`config.mk`:
```
export PLATFORM = asap7
export DESIGN_NAME = instruction_fetch
export DESIGN_NICKNAME = d
export VERILOG_FILES = /design/src/rtl/instruction_fetch_pkg.sv /design/src/rtl/instruction_fetch.sv
export SDC_FILE = /design/constraint.sdc
export NUM_CORES = 1
export LEC_CHECK = 0
export BUFFER_PORTS_ARGS = -buffer_cell BUFx2_ASAP7_75t_R
export CAP_MARGIN = 20
export CORE_MARGIN = 1
export CORE_UTILIZATION = 52
export CORNER = TC
export CTS_BUF_LIST = BUFx4_ASAP7_75t_R BUFx8_ASAP7_75t_R BUFx16f_ASAP7_75t_R
export CTS_CLUSTER_DIAMETER = 10
export DETAILED_ROUTE_END_ITERATION = 10
export GPL_ROUTABILITY_DRIVEN = 0
export PLACE_DENSITY_LB_ADDON = 0.08
export SLEW_MARGIN = 15
export SYNTH_ARGS = -nofsm -noshare
export SYNTH_HDL_FRONTEND = slang
export SYNTH_SLANG_ARGS = --single-unit
```
`constraint.sdc`:
```
# times in ps, capacitances in fF
create_clock -name clk -period 354 [get_ports clk]
set_input_delay 70.8 -clock clk [delete_from_list [all_inputs] [get_ports clk]]
set_output_delay 70.8 -clock clk [all_outputs]
set_load 2 [all_outputs]
```
`src/rtl/instruction_fetch_pkg.sv`:
```
// ----------------------------------------------------------------------------
// instruction_fetch_pkg
// Shared constants for the instruction fetch stage:
//   XLEN             - word / address width (32)
//   RESET_PC_DEFAULT - default word address of the first fetch after reset
//   NOP_INSTR        - encoding presented on if_instr when no instruction is valid
//   pc_next()        - sequential word-address increment (wraps naturally)
// ----------------------------------------------------------------------------
package instruction_fetch_pkg;

    localparam int unsigned     XLEN             = 32;
    localparam logic [XLEN-1:0] RESET_PC_DEFAULT = 32'h0000_0000;
    localparam logic [XLEN-1:0] NOP_INSTR        = 32'h0000_0000;

    // Modulo-2^32 increment: 32'hFFFF_FFFF rolls over to 32'h0000_0000.
    function automatic logic [XLEN-1:0] pc_next(input logic [XLEN-1:0] pc);
        return pc + 32'd1;
    endfunction

endpackage

```
`src/rtl/instruction_fetch.sv`:
```
// ----------------------------------------------------------------------------
// instruction_fetch
// Single-stage fetch unit in front of a synchronous (1-cycle read latency)
// instruction memory. Issues one word address per cycle, presents the
// returned word to decode one cycle later, and supports decode back-pressure
// (stall) and single-cycle redirects (branch_taken) from execute.
//
// Ports:
//   clk            in   sole clock, rising edge
//   rst            in   synchronous active-high reset
//   stall          in   decode cannot accept; hold the presented instruction
//   branch_taken   in   redirect request (overrides stall)
//   branch_target  in   [31:0] word address to fetch on redirect
//   imem_addr      out  [31:0] word address to instruction memory
//   imem_data      in   [31:0] memory data for previous cycle's imem_addr
//   if_valid       out  presented instruction is real
//   if_pc          out  [31:0] word address of presented instruction
//   if_instr       out  [31:0] presented instruction, NOP_INSTR when invalid
//
// Build option:
//   IFETCH_SKID_EN defined   - memory address is always pc; the word presented
//                              during a stall is parked in a skid register.
//   IFETCH_SKID_EN undefined - no skid register; during a stall the memory is
//                              pointed back at the held address so it re-reads
//                              the same word every cycle.
//   Both builds present identical if_* behaviour.
// ----------------------------------------------------------------------------
module instruction_fetch
    import instruction_fetch_pkg::*;
#(
    parameter logic [XLEN-1:0] RESET_PC = RESET_PC_DEFAULT
) (
    input  logic            clk,
    input  logic            rst,
    input  logic            stall,
    input  logic            branch_taken,
    input  logic [XLEN-1:0] branch_target,
    output logic [XLEN-1:0] imem_addr,
    input  logic [XLEN-1:0] imem_data,
    output logic            if_valid,
    output logic [XLEN-1:0] if_pc,
    output logic [XLEN-1:0] if_instr
);

    logic [XLEN-1:0] pc_q,        pc_d;
    logic [XLEN-1:0] req_pc_q,    req_pc_d;
    logic            req_valid_q, req_valid_d;
    logic [XLEN-1:0] instr_src;

    // A redirect wins over a stall: the held instruction is dropped and the
    // request issued this cycle (if any) is marked as flushed.
    always_comb begin
        pc_d        = pc_q;
        req_pc_d    = req_pc_q;
        req_valid_d = req_valid_q;
        if (branch_taken) begin
            pc_d        = branch_target;
            req_valid_d = 1'b0;
        end else if (!stall) begin
            pc_d        = pc_next(pc_q);
            req_pc_d    = pc_q;
            req_valid_d = 1'b1;
        end
    end

    always_ff @(posedge clk) begin
        if (rst) begin
            pc_q        <= RESET_PC;
            req_pc_q    <= '0;
            req_valid_q <= 1'b0;
        end else begin
            pc_q        <= pc_d;
            req_pc_q    <= req_pc_d;
            req_valid_q <= req_valid_d;
        end
    end

`ifdef IFETCH_SKID_EN
    logic            held_q, held_d;
    logic [XLEN-1:0] skid_q, skid_d;

    // Capture only on the first stalled edge: imem_data is still the word
    // for req_pc then, and afterwards the memory is reading pc instead.
    always_comb begin
        held_d = held_q;
        skid_d = skid_q;
        if (branch_taken) begin
            held_d = 1'b0;
        end else if (stall) begin
            if (!held_q) begin
                skid_d = imem_data;
                held_d = 1'b1;
            end
        end else begin
            held_d = 1'b0;
        end
    end

    always_ff @(posedge clk) begin
        if (rst) begin
            held_q <= 1'b0;
            skid_q <= '0;
        end else begin
            held_q <= held_d;
            skid_q <= skid_d;
        end
    end

    assign imem_addr = pc_q;
    assign instr_src = held_q ? skid_q : imem_data;
`else
    // Re-read the held word while stalled. During a stalled bubble there is
    // nothing to hold, so keep pointing at pc (also makes the first cycle
    // after reset show RESET_PC even if stall is already asserted).
    assign imem_addr = (stall && req_valid_q) ? req_pc_q : pc_q;
    assign instr_src = imem_data;
`endif

    assign if_valid = req_valid_q;
    assign if_pc    = req_pc_q;
    assign if_instr = req_valid_q ? instr_src : NOP_INSTR;

endmodule

```
==> impl_metrics.tcl, run 1 <==
set metrics [dict create \
    clkSlewWorstSetupHoldPaths_ps 20 \
    cp-start-kind "flop" \
    tns_ps 0 \
    final_hold_viol_count 0 \
    setup_viol 0 \
    cp_max_fo 32 \
    tritoncts "done" \
    outcome "completed" \
    synth_top_area_cell "DFFHQNx1" \
    track_usage_pct 11.37 \
    ctsHtreeMaxLevel 3 \
    nets 750 \
    n_fill_cell 685 \
    drv_slew 0 \
    rows 40 \
    numClockSinks 65 \
    min_period_ps 331.5 \
    synthCells 541 \
    io_buffers 164 \
    root_buffer "BUFx4" \
    final_core_util_pct 64.60 \
    cts_resized 0 \
    cts_hold_buf 0 \
    postSynthAreaPerCell_um2 0.1158 \
    critPathCaptureType "output pin" \
    grt_max_degree 38 \
    dieArea_um2 168.4 \
    grt_pass1_wl_um 2473 \
    core_area_um2 117.8 \
    num_io_pins 165 \
    cts_max_path_buffers 2 \
    max_freq_mhz 3017 \
    areaGrowthSynthToFinish_pct 21.48 \
    drive_gt1_share_pct 51.32 \
    synthesis.area_um2 62.65 \
    cts_inserted_buffers 9 \
    overflow 0 \
    drc 0 \
    drt_iter0_drc 150 \
    drt-total-wl_um 1610 \
    hold_class "in2reg" \
    die_y_um 12.98 \
    dr.pass1.iters 4 \
    synth.net_count 609 \
    vdd_ir_drop_max_uv 3320 \
    grt_pass1_vias 4944 \
    worstSkewPairLatency_ps 62 \
    crit_top_cell "NAND2x1" \
    p_leak_nw 69.60 \
    cp_slowest_stage_delay_ps 55 \
    netlist_top_cells_area "DFFHQNx1, OA211x2, NAND2x1" \
    criticalPathCategory "reg2out" \
    ys_ff_latch 65 \
    relSlewSlack_pct 59.42 \
    skew_ps 3.702 \
    floorplan.initialDensity_pct 53.18 \
    yosys_warnings 1 \
    powerDensity_nw_per_um2 6854 \
    fin_crit_sh_pct 93.63 \
    rsz0062_at_grt "no" \
    via_count 5557 \
    drv_cap 0 \
    ys_seq_area_share_pct 30.25 \
    synthDominantCellAreaShare_pct 30.25 \
    antenna_cells 0 \
    cts_setup_buffers 0 \
    worst_path_max_delay_cell "DFFHQNx1" \
    dp_hpwl_um 1261 \
    crit_arrival_ps 261 \
    ys_types 31 \
    ant_nets 0 \
    avgRoutedWirePerCell_um 2.107 \
    tightestPinTransition_ps 129.9 \
    crit_required_ps 283 \
    vias_per_cell 7.274 \
    crit_chain "INVx1, NAND2x1, BUFx6f, NAND2x1, OA21x2, BUFx2" \
    die_w_um 12.98 \
]
-- registers in the layout (all words and copies together), names as in the netlist --
signal    cells
if_pc        32
pc_q         32
if_valid      1
-- cells by family (layout without fill, tap and decap cells) --
| kind of cell | after synthesis | count (layout) | share of synthesized area [%] |
|---|---|---|---|
| buffers and inverters | 115 | 258 | 11.36 |
| and+or+nand+nor | 214 | 214 | 31.56 |
| DFF | 65 | 65 | 30.25 |
| AOI/OAI and AO/OA | 142 | 142 | 25.55 |
| xor gates and xnor gates | 5 | 5 | 1.280 |
-- worst max-delay path: cells and delay by family, from the launching register on --
kind	cells	cell delay (ps)
buffers and inverters	3	77
AOI/OAI and AO/OA	1	23
and+or+nand+nor	2	35
DFF	1	55
-- layer usage --
layer | track usage, % | up-vias | wire [µm]
M1 | - | 2153 | -
M7 | 0 | - | 0
M2 | 28.69 | 2893 | 637
M5 | 2.521 | 0 | 47
M4 | 4.451 | 59 | 248
M6 | 0 | 0 | 0
M3 | 20.34 | 452 | 676
-- report_power, final --
| part | internal, W | total, W | switching (W) |
|---|---|---|---|
| logic | 0.0000707 | 0.000139 | 0.0000683 |
| registers | 0.000232 | 0.000245 | 0.0000129 |
| clock network | 0.0000656 | 0.000138 | 0.0000719 |
| total | 0.000368 | 0.000522 | 0.000153 |
-- cells in the mapped netlist, drive strengths merged --
cell / n
AOI211: 2
AOI21: 4
OAI22: 1
AO21: 16
NAND2: 52
AO221: 6
OR3: 34
DFFHQN: 65
OR5: 7
OR4: 23
AO32: 15
INV: 55
OAI21: 11
NOR2: 17
AND4: 1
XOR2: 2
AND5: 1
NOR3: 6
OA31: 1
BUF: 60
AND2: 43
AO31: 1
OA21: 43
XNOR2: 3
AND3: 20
OA211: 42
OR2: 10
-- layout by cell type (no fill, tap or decap) --
cell type and instances:
AO31x2 1, DFFHQNx1 65, AO221x1 6, OR4x2 2, BUFx3 22, OA21x2 43
NOR3x1 6, AND2x2 43, AND4x1 1, BUFx4 11, XNOR2x2 3, AOI21x1 4
INVx1 54, XOR2x2 2, AND5x1 1, OAI22x1 1, NOR2x1 17, AO21x1 16
AO32x1 15, OR2x2 10, OR5x1 7, AND3x1 20, OR4x1 21, BUFx6f 4
INVx2 2, NAND2x1 52, BUFx2 164, BUFx8 1, OR3x1 34, OAI21x1 11
OA31x2 1, OA211x2 42, AOI211x1 2
-- worst paths after layout --
kind,from,end,slack (ps),depth (start not counted)
setup / recovery,if_valid,imem_addr[2],23,6
hold / removal,branch_target[7],pc_q[7],32,3
setup reg to reg,pc_q[1],pc_q[20],45,4
hold reg to reg,if_pc[14],if_pc[14],67,2
-- per-stage QoR --
step / std cells / cell area, µm² / hold slack, ps / setup slack [ps] / power, W
6_report: 764 / 76.11 / 32.11 / 22.54 / 0.0005216
5_1_grt: 764 / 76.11 / 31.34 / 11.44 / 0.0005359
4_1_cts: 764 / 76.11 / 31.40 / 25.19 / 0.0005225
3_5_place_dp: 751 / 74.75 / 67.45 / 46.08 / 0.0003921
3_3_place_gp: 751 / 74.75 / 66.42 / 49.61 / 0.0003908
2_1_floorplan: 541 / 62.65 / 64.24 / 29.80 / 0.0003482
-- final cells by class --
type,instances,area [µm²],area share [%]
clock buffer,12,1.298,1.705
clock inverter,1,0.05832,0.07663
inverter,55,2.420,3.180
multi-input combinational,361,36.58,48.07
sequential,65,18.95,24.90
tap,80,2.333,3.065
timing repair buffer,190,14.46,19.00
(Power assumes the default switching activity.)
==> run 2: changes to the inputs <==
Settings changed: ABC_AREA set to 1, CORE_UTILIZATION 52 to 53.
==> run 2 against run 1 <==
Against the previous run: first-iteration DRC count shrank 36%; highest routed layer unchanged; fmax decreased by 2.3%; cell area rose by 8.1%; combinational power fell by 12%; largest cell class unchanged; area after synthesis increased by 7.7%; global-route usage down 0.41 points.
==> impl_metrics.tcl, run 2 <==
set metrics [dict create \
    hp-start "branch_target[7]" \
    nets 829 \
    r2r-start "pc_q[1]" \
    crit_required_ps 283 \
    mostFrequentLayoutCell "BUFx2" \
    drc 0 \
    rows 41 \
    grt_pass1_vias 5459 \
    dieArea_um2 176.4 \
    synth_top_area_cell "DFFHQNx1" \
    netlist_top_cells_area "DFFHQNx1, NOR2x1, AND2x2" \
    criticalPathCategory "reg2out" \
    final_hold_viol_count 0 \
    worstSkewPairLatency_ps 63 \
    tritoncts "done" \
    via_count 5549 \
    tns_ps 0 \
    die_y_um 13.28 \
    grt_max_degree 65 \
    drv_slew 0 \
    async_flop_share_pct 0 \
    max_freq_mhz 2949 \
    cts_resized 0 \
    tightestPinTransition_ps 87.25 \
    drt_iter0_drc 96 \
    fin_crit_sh_pct 95.80 \
    postSynthAreaPerCell_um2 0.1109 \
    ys.flop_type "DFFHQNx1" \
    crit_path_start "if_valid" \
    antenna_cells 0 \
    synth.net_count 676 \
    grt_pass1_wl_um 2521 \
    skew_ps 3.602 \
    dr.pass1.iters 3 \
    synthAdderAreaFrac_pct 0 \
    min_period_ps 339.1 \
    areaGrowthSynthToFinish_pct 22.03 \
    synthXorXnorAreaFrac_pct 0 \
    clkSlewWorstSetupHoldPaths_ps 21 \
    cts_inserted_buffers 9 \
    layout_common_cells "BUFx2, INVx1, NOR2x1" \
    drt-total-wl_um 1585 \
    avgRoutedWirePerCell_um 1.869 \
    ys_ff_latch 65 \
    drive_gt1_share_pct 44.13 \
    cts_max_path_buffers 2 \
    p_leak_nw 73.03 \
    rsz0062_at_grt "no" \
    synth_compound_area_share_pct 27.06 \
    wl_m2_um 624 \
    numClockSinks 65 \
    synth_common_cells "INVx1, NOR2x1, AND2x2" \
    ys_seq_area_share_pct 28.10 \
    ys_types 27 \
    setup_ws_ps 14.88 \
    fin_cells 848 \
    n_fill_cell 727 \
    die_w_um 13.28 \
    root_buffer "BUFx4" \
    synthesis.area_um2 67.45 \
    powerDensity_nw_per_um2 6421 \
    core_area_um2 124.3 \
    io_buffers 164 \
    critPathCaptureType "output pin" \
    crit_arrival_ps 268 \
    outcome "completed" \
    dp_slack_ps 30.60 \
    synth-simple-area-share_pct 35.06 \
    yosys_warnings 1 \
    floorplan.initialDensity_pct 54.24 \
    cts_setup_buffers 0 \
    synthCells 608 \
    dp_hpwl_um 1255 \
    wl_m3_um 714 \
    hold_class "in2reg" \
    synthDominantCellAreaShare_pct 28.10 \
    synth_comb_area_leader "simple AND/OR/NAND/NOR gates" \
    vias_per_cell 6.544 \
    drv_cap 0 \
    setup_viol 0 \
    vdd_ir_drop_max_uv 4593 \
    num_io_pins 165 \
    wl_m4_um 151 \
    track_usage_pct 10.96 \
    p_total_w 0.0005285 \
    cp-start-kind "flop" \
    placed_cells 832 \
    cp_max_fo 64 \
    ant_nets 0 \
    overflow 0 \
    cts_hold_buf 0 \
    ctsHtreeMaxLevel 3 \
    relSlewSlack_pct 72.74 \
]
==> run 2: cell types whose count changed after synthesis, sizes merged, moves of 21 or more <==
cell	before	now
OR4	23	0
OA21	43	22
INV	55	91
BUF	60	32
AND2	43	76
NOR2	17	95
AO21	16	46
AOI21	4	35
OR3	34	3
AO22	0	22
==> run 2: cells by family (layout without fill, tap and decap cells) <==
group                  after synthesis  in the layout
AND/OR/NAND/NOR                    253            253
AO/OA/AOI/OAI                      167            167
buffers and inverters              123            281
flip-flops                          65             65
==> run 2: worst max-delay path: stages, from the launching register on <==
cell and delay (ps):
DFFHQNx1 52, INVx1 17, NAND2x2 17, BUFx12f 31
NOR2x1 20, AO21x1 25, BUFx2 22
==> run 2: report_power, final <==
group | internal [W] | switching (W) | total (W)
logic | 0.0000600 | 0.0000621 | 0.000122
clock network | 0.0000853 | 0.0000765 | 0.000162
registers | 0.000231 | 0.0000134 | 0.000244
==> run 2: final timing paths <==
check                  end  slack [ps]  cells after the start
min                pc_q[7]          31                      3
min reg2reg       if_pc[3]          79                      2
max reg2reg       pc_q[14]          91                      6
max          imem_addr[13]          15                      6
==> run 2: area by class of cell <==
class	count	area, µm²	area share, %
clock inverter	2	0.1312	0.1594
inverter	91	4.039	4.907
tap	82	2.391	2.905
timing repair buffer	174	13.24	16.08
sequential	65	18.95	23.03
clock buffer	14	1.648	2.002
multi-input combinational	420	41.90	50.91
==> run 2: per-layer routing <==
| layer | track usage [%] | up-vias | share of wire, % |
|---|---|---|---|
| M1 | - | 2256 | - |
| M2 | 24.66 | 2859 | 39 |
| M3 | 20.83 | 320 | 45 |
| M4 | 3.446 | 114 | 9.5 |
| M5 | 5.102 | 0 | 5.9 |
| M6 | 0 | 0 | 0 |
| M7 | 0 | - | 0 |
==> run 2: per-stage QoR <==
stage	utilization (%)	hold slack, ps	area (µm²)
floorplan	-	79.81	67.45
global placement	64.67	78.43	80.41
detailed placement	64.67	78.71	80.41
CTS	66.10	28.16	82.19
global route	66.19	25.27	82.30
finish	66.19	30.88	82.30
==> run 3: changes to the inputs <==
Settings changed: CORE_ASPECT_RATIO set to 0.7.
==> run 3 against run 2 <==
Against the previous run: worst hold slack improved by 1.2 ps; die area rose by 0.42%; highest routed layer unchanged; critical path type unchanged; critical path depth did not move; critical endpoint is now imem_addr[16]; fmax rose by 0.43%; via count rose by 5.0%; flip-flop and latch count did not move; global-route usage rose by 0.33 points; largest cell class unchanged; register-to-register slack barely moved; non-clock buffer count did not move; final cell count fell by 1.7%.
==> impl_metrics.tcl, run 3 (synthesized netlist as in run 2, its figures left out) <==
set metrics [dict create \
    powerDensity_nw_per_um2 6486 \
    root_buffer "BUFx4" \
    cts_inserted_buffers 9 \
    crit_chain "INVx1, NAND2x2, BUFx6f, NOR2x1, AO21x1, BUFx2" \
    criticalPathCategory "reg2out" \
    min_period_ps 337.7 \
    layout_common_cells "BUFx2, INVx1, NOR2x1" \
    clockPowerShare_pct 30.8 \
    cp-endpoint "imem_addr[16]" \
    p_switching_w 0.0001600 \
    antenna_cells 0 \
    cts_max_path_buffers 2 \
    fin_crit_sh_pct 95.39 \
    internal-power_w 0.0003686 \
    max_freq_mhz 2961 \
    tightestPinTransition_ps 111.1 \
    floorplan.initialDensity_pct 54.64 \
    cts_hold_buf 0 \
    path_delay_family "buffers and inverters" \
    skew_ps 4.845 \
    core_area_um2 123.4 \
    comb_power_share_pct 23.0 \
    track_usage_pct 11.29 \
    p_leak_nw 72.24 \
    dieArea_um2 177.1 \
    dpl-instance-area_um2 79.77 \
    worstReg2RegEnd "pc_q[17]" \
    grt_max_degree 47 \
    drc 0 \
    io_buffers 164 \
    num_io_pins 165 \
    worst_path_max_delay_cell "DFFHQNx1" \
    critical_path_buf_inv_count 3 \
    fin_area_um2 81.50 \
    grt_pass1_vias 5500 \
    outcome "completed" \
    cp-start-kind "flop" \
    dr.pass1.iters 4 \
    cp.depth 6 \
    vias_per_cell 6.984 \
    final_core_util_pct 66.03 \
    avgRoutedWirePerCell_um 1.995 \
    tns_ps 0 \
    drt-total-wl_um 1664 \
    worstSkewPairLatency_ps 64 \
    rsz0062_at_grt "no" \
    via_count 5825 \
    power_frac_seq_pct 46.2 \
    crit_path_start "if_valid" \
    critPathCaptureType "output pin" \
    cp_slowest_stage_delay_ps 52 \
    dp_hpwl_um 1312 \
    setup_viol 0 \
    whs_ps 32.03 \
    ant_nets 0 \
    rr_worst_depth 8 \
    grt_pass1_wl_um 2640 \
    cp_max_fo 41 \
    mostFrequentLayoutCell "BUFx2" \
    drive_gt1_share_pct 44.13 \
    relSlewSlack_pct 65.29 \
    die_y_um 11.44 \
    drv_cap 0 \
    final_hold_viol_count 0 \
    areaGrowthSynthToFinish_pct 20.84 \
    crit_arrival_ps 267 \
    r2r-start "pc_q[3]" \
    vdd_ir_drop_max_uv 2598 \
    crit_required_ps 283 \
    tritoncts "done" \
    drt_iter0_drc 92 \
    die_w_um 15.48 \
    switching_share_pct 30.26 \
    nets 829 \
    cts_resized 0 \
    cts_setup_buffers 0 \
    rows 34 \
    drv_slew 0 \
    rrSetupSlack_ps 91 \
    overflow 0 \
    ctsHtreeMaxLevel 3 \
    hold_class "in2reg" \
    clkSlewWorstSetupHoldPaths_ps 23 \
    numClockSinks 65 \
]
[run 3: cell count changes in the layout (fill, tap and decap cells not counted), sizes merged]
cell	previous run	this run
BUF	188	186
INV	93	95
[run 3: worst min-delay path by stage]
| stage | slack (ps) | endpoint | start | depth (start not counted) |
|---|---|---|---|---|
| final | 32 | pc_q[7] | branch_target[7] | 3 |
| after global routing | 30 | pc_q[7] | branch_target[7] | 3 |
| after CTS | 31 | pc_q[7] | branch_target[7] | 3 |
| after detailed placement | 80 | if_pc[14] | if_pc[14] | 2 |
| after global placement | 79 | if_pc[14] | if_pc[14] | 2 |
| after floorplan | 80 | pc_q[7] | branch_target[7] | 2 |
[run 3: power by group through the flow]
stage	Combinational, W	Clock (W)	Sequential, W
final	0.000122	0.000163	0.000244
after global placement	0.000121	0	0.000253
after floorplan	0.0000858	0	0.000251
after CTS	0.000122	0.000164	0.000244
after global routing	0.000128	0.000170	0.000245
after detailed placement	0.000122	0	0.000253
[run 3: worst reg2reg max path, stage delays in order, from the launching register on]
cell and delay [ps]:
DFFHQNx1 77, NOR2x1 31, NAND2x1 23, NOR2x2 28, NAND2x2 35, INVx3 15, NAND2x1 14, AOI21x1 12
AOI21x1 13
[run 3: area by class of cell]
type                    count  area, µm²
repair buffers            174      12.89
well taps                  68      1.983
flip-flops and latches     65      18.95
clock inverters             4     0.2916
fillers                   711      41.93
multi-input cells         420      41.90
inverters                  91      4.039
clock buffers              12      1.443
[run 3: metal layers]
metal	vias to the layer above	routed length (µm)	track usage, %
M7	-	0	0
M6	0	0	0
M1	2256	-	-
M5	0	58	2.807
M2	3080	682	27.59
M3	405	723	20.75
M4	84	200	4.086
[run 3: metrics by stage]
| stage | power [W] | instances | setup slack [ps] |
|---|---|---|---|
| 2_1_floorplan | 0.0003367 | 608 | 82.17 |
| 3_3_place_gp | 0.0003733 | 818 | 49.33 |
| 3_5_place_dp | 0.0003747 | 818 | 46.98 |
| 4_1_cts | 0.0005304 | 834 | 18.83 |
| 5_1_grt | 0.0005431 | 834 | 3.575 |
| 6_report | 0.0005286 | 834 | 16.33 |
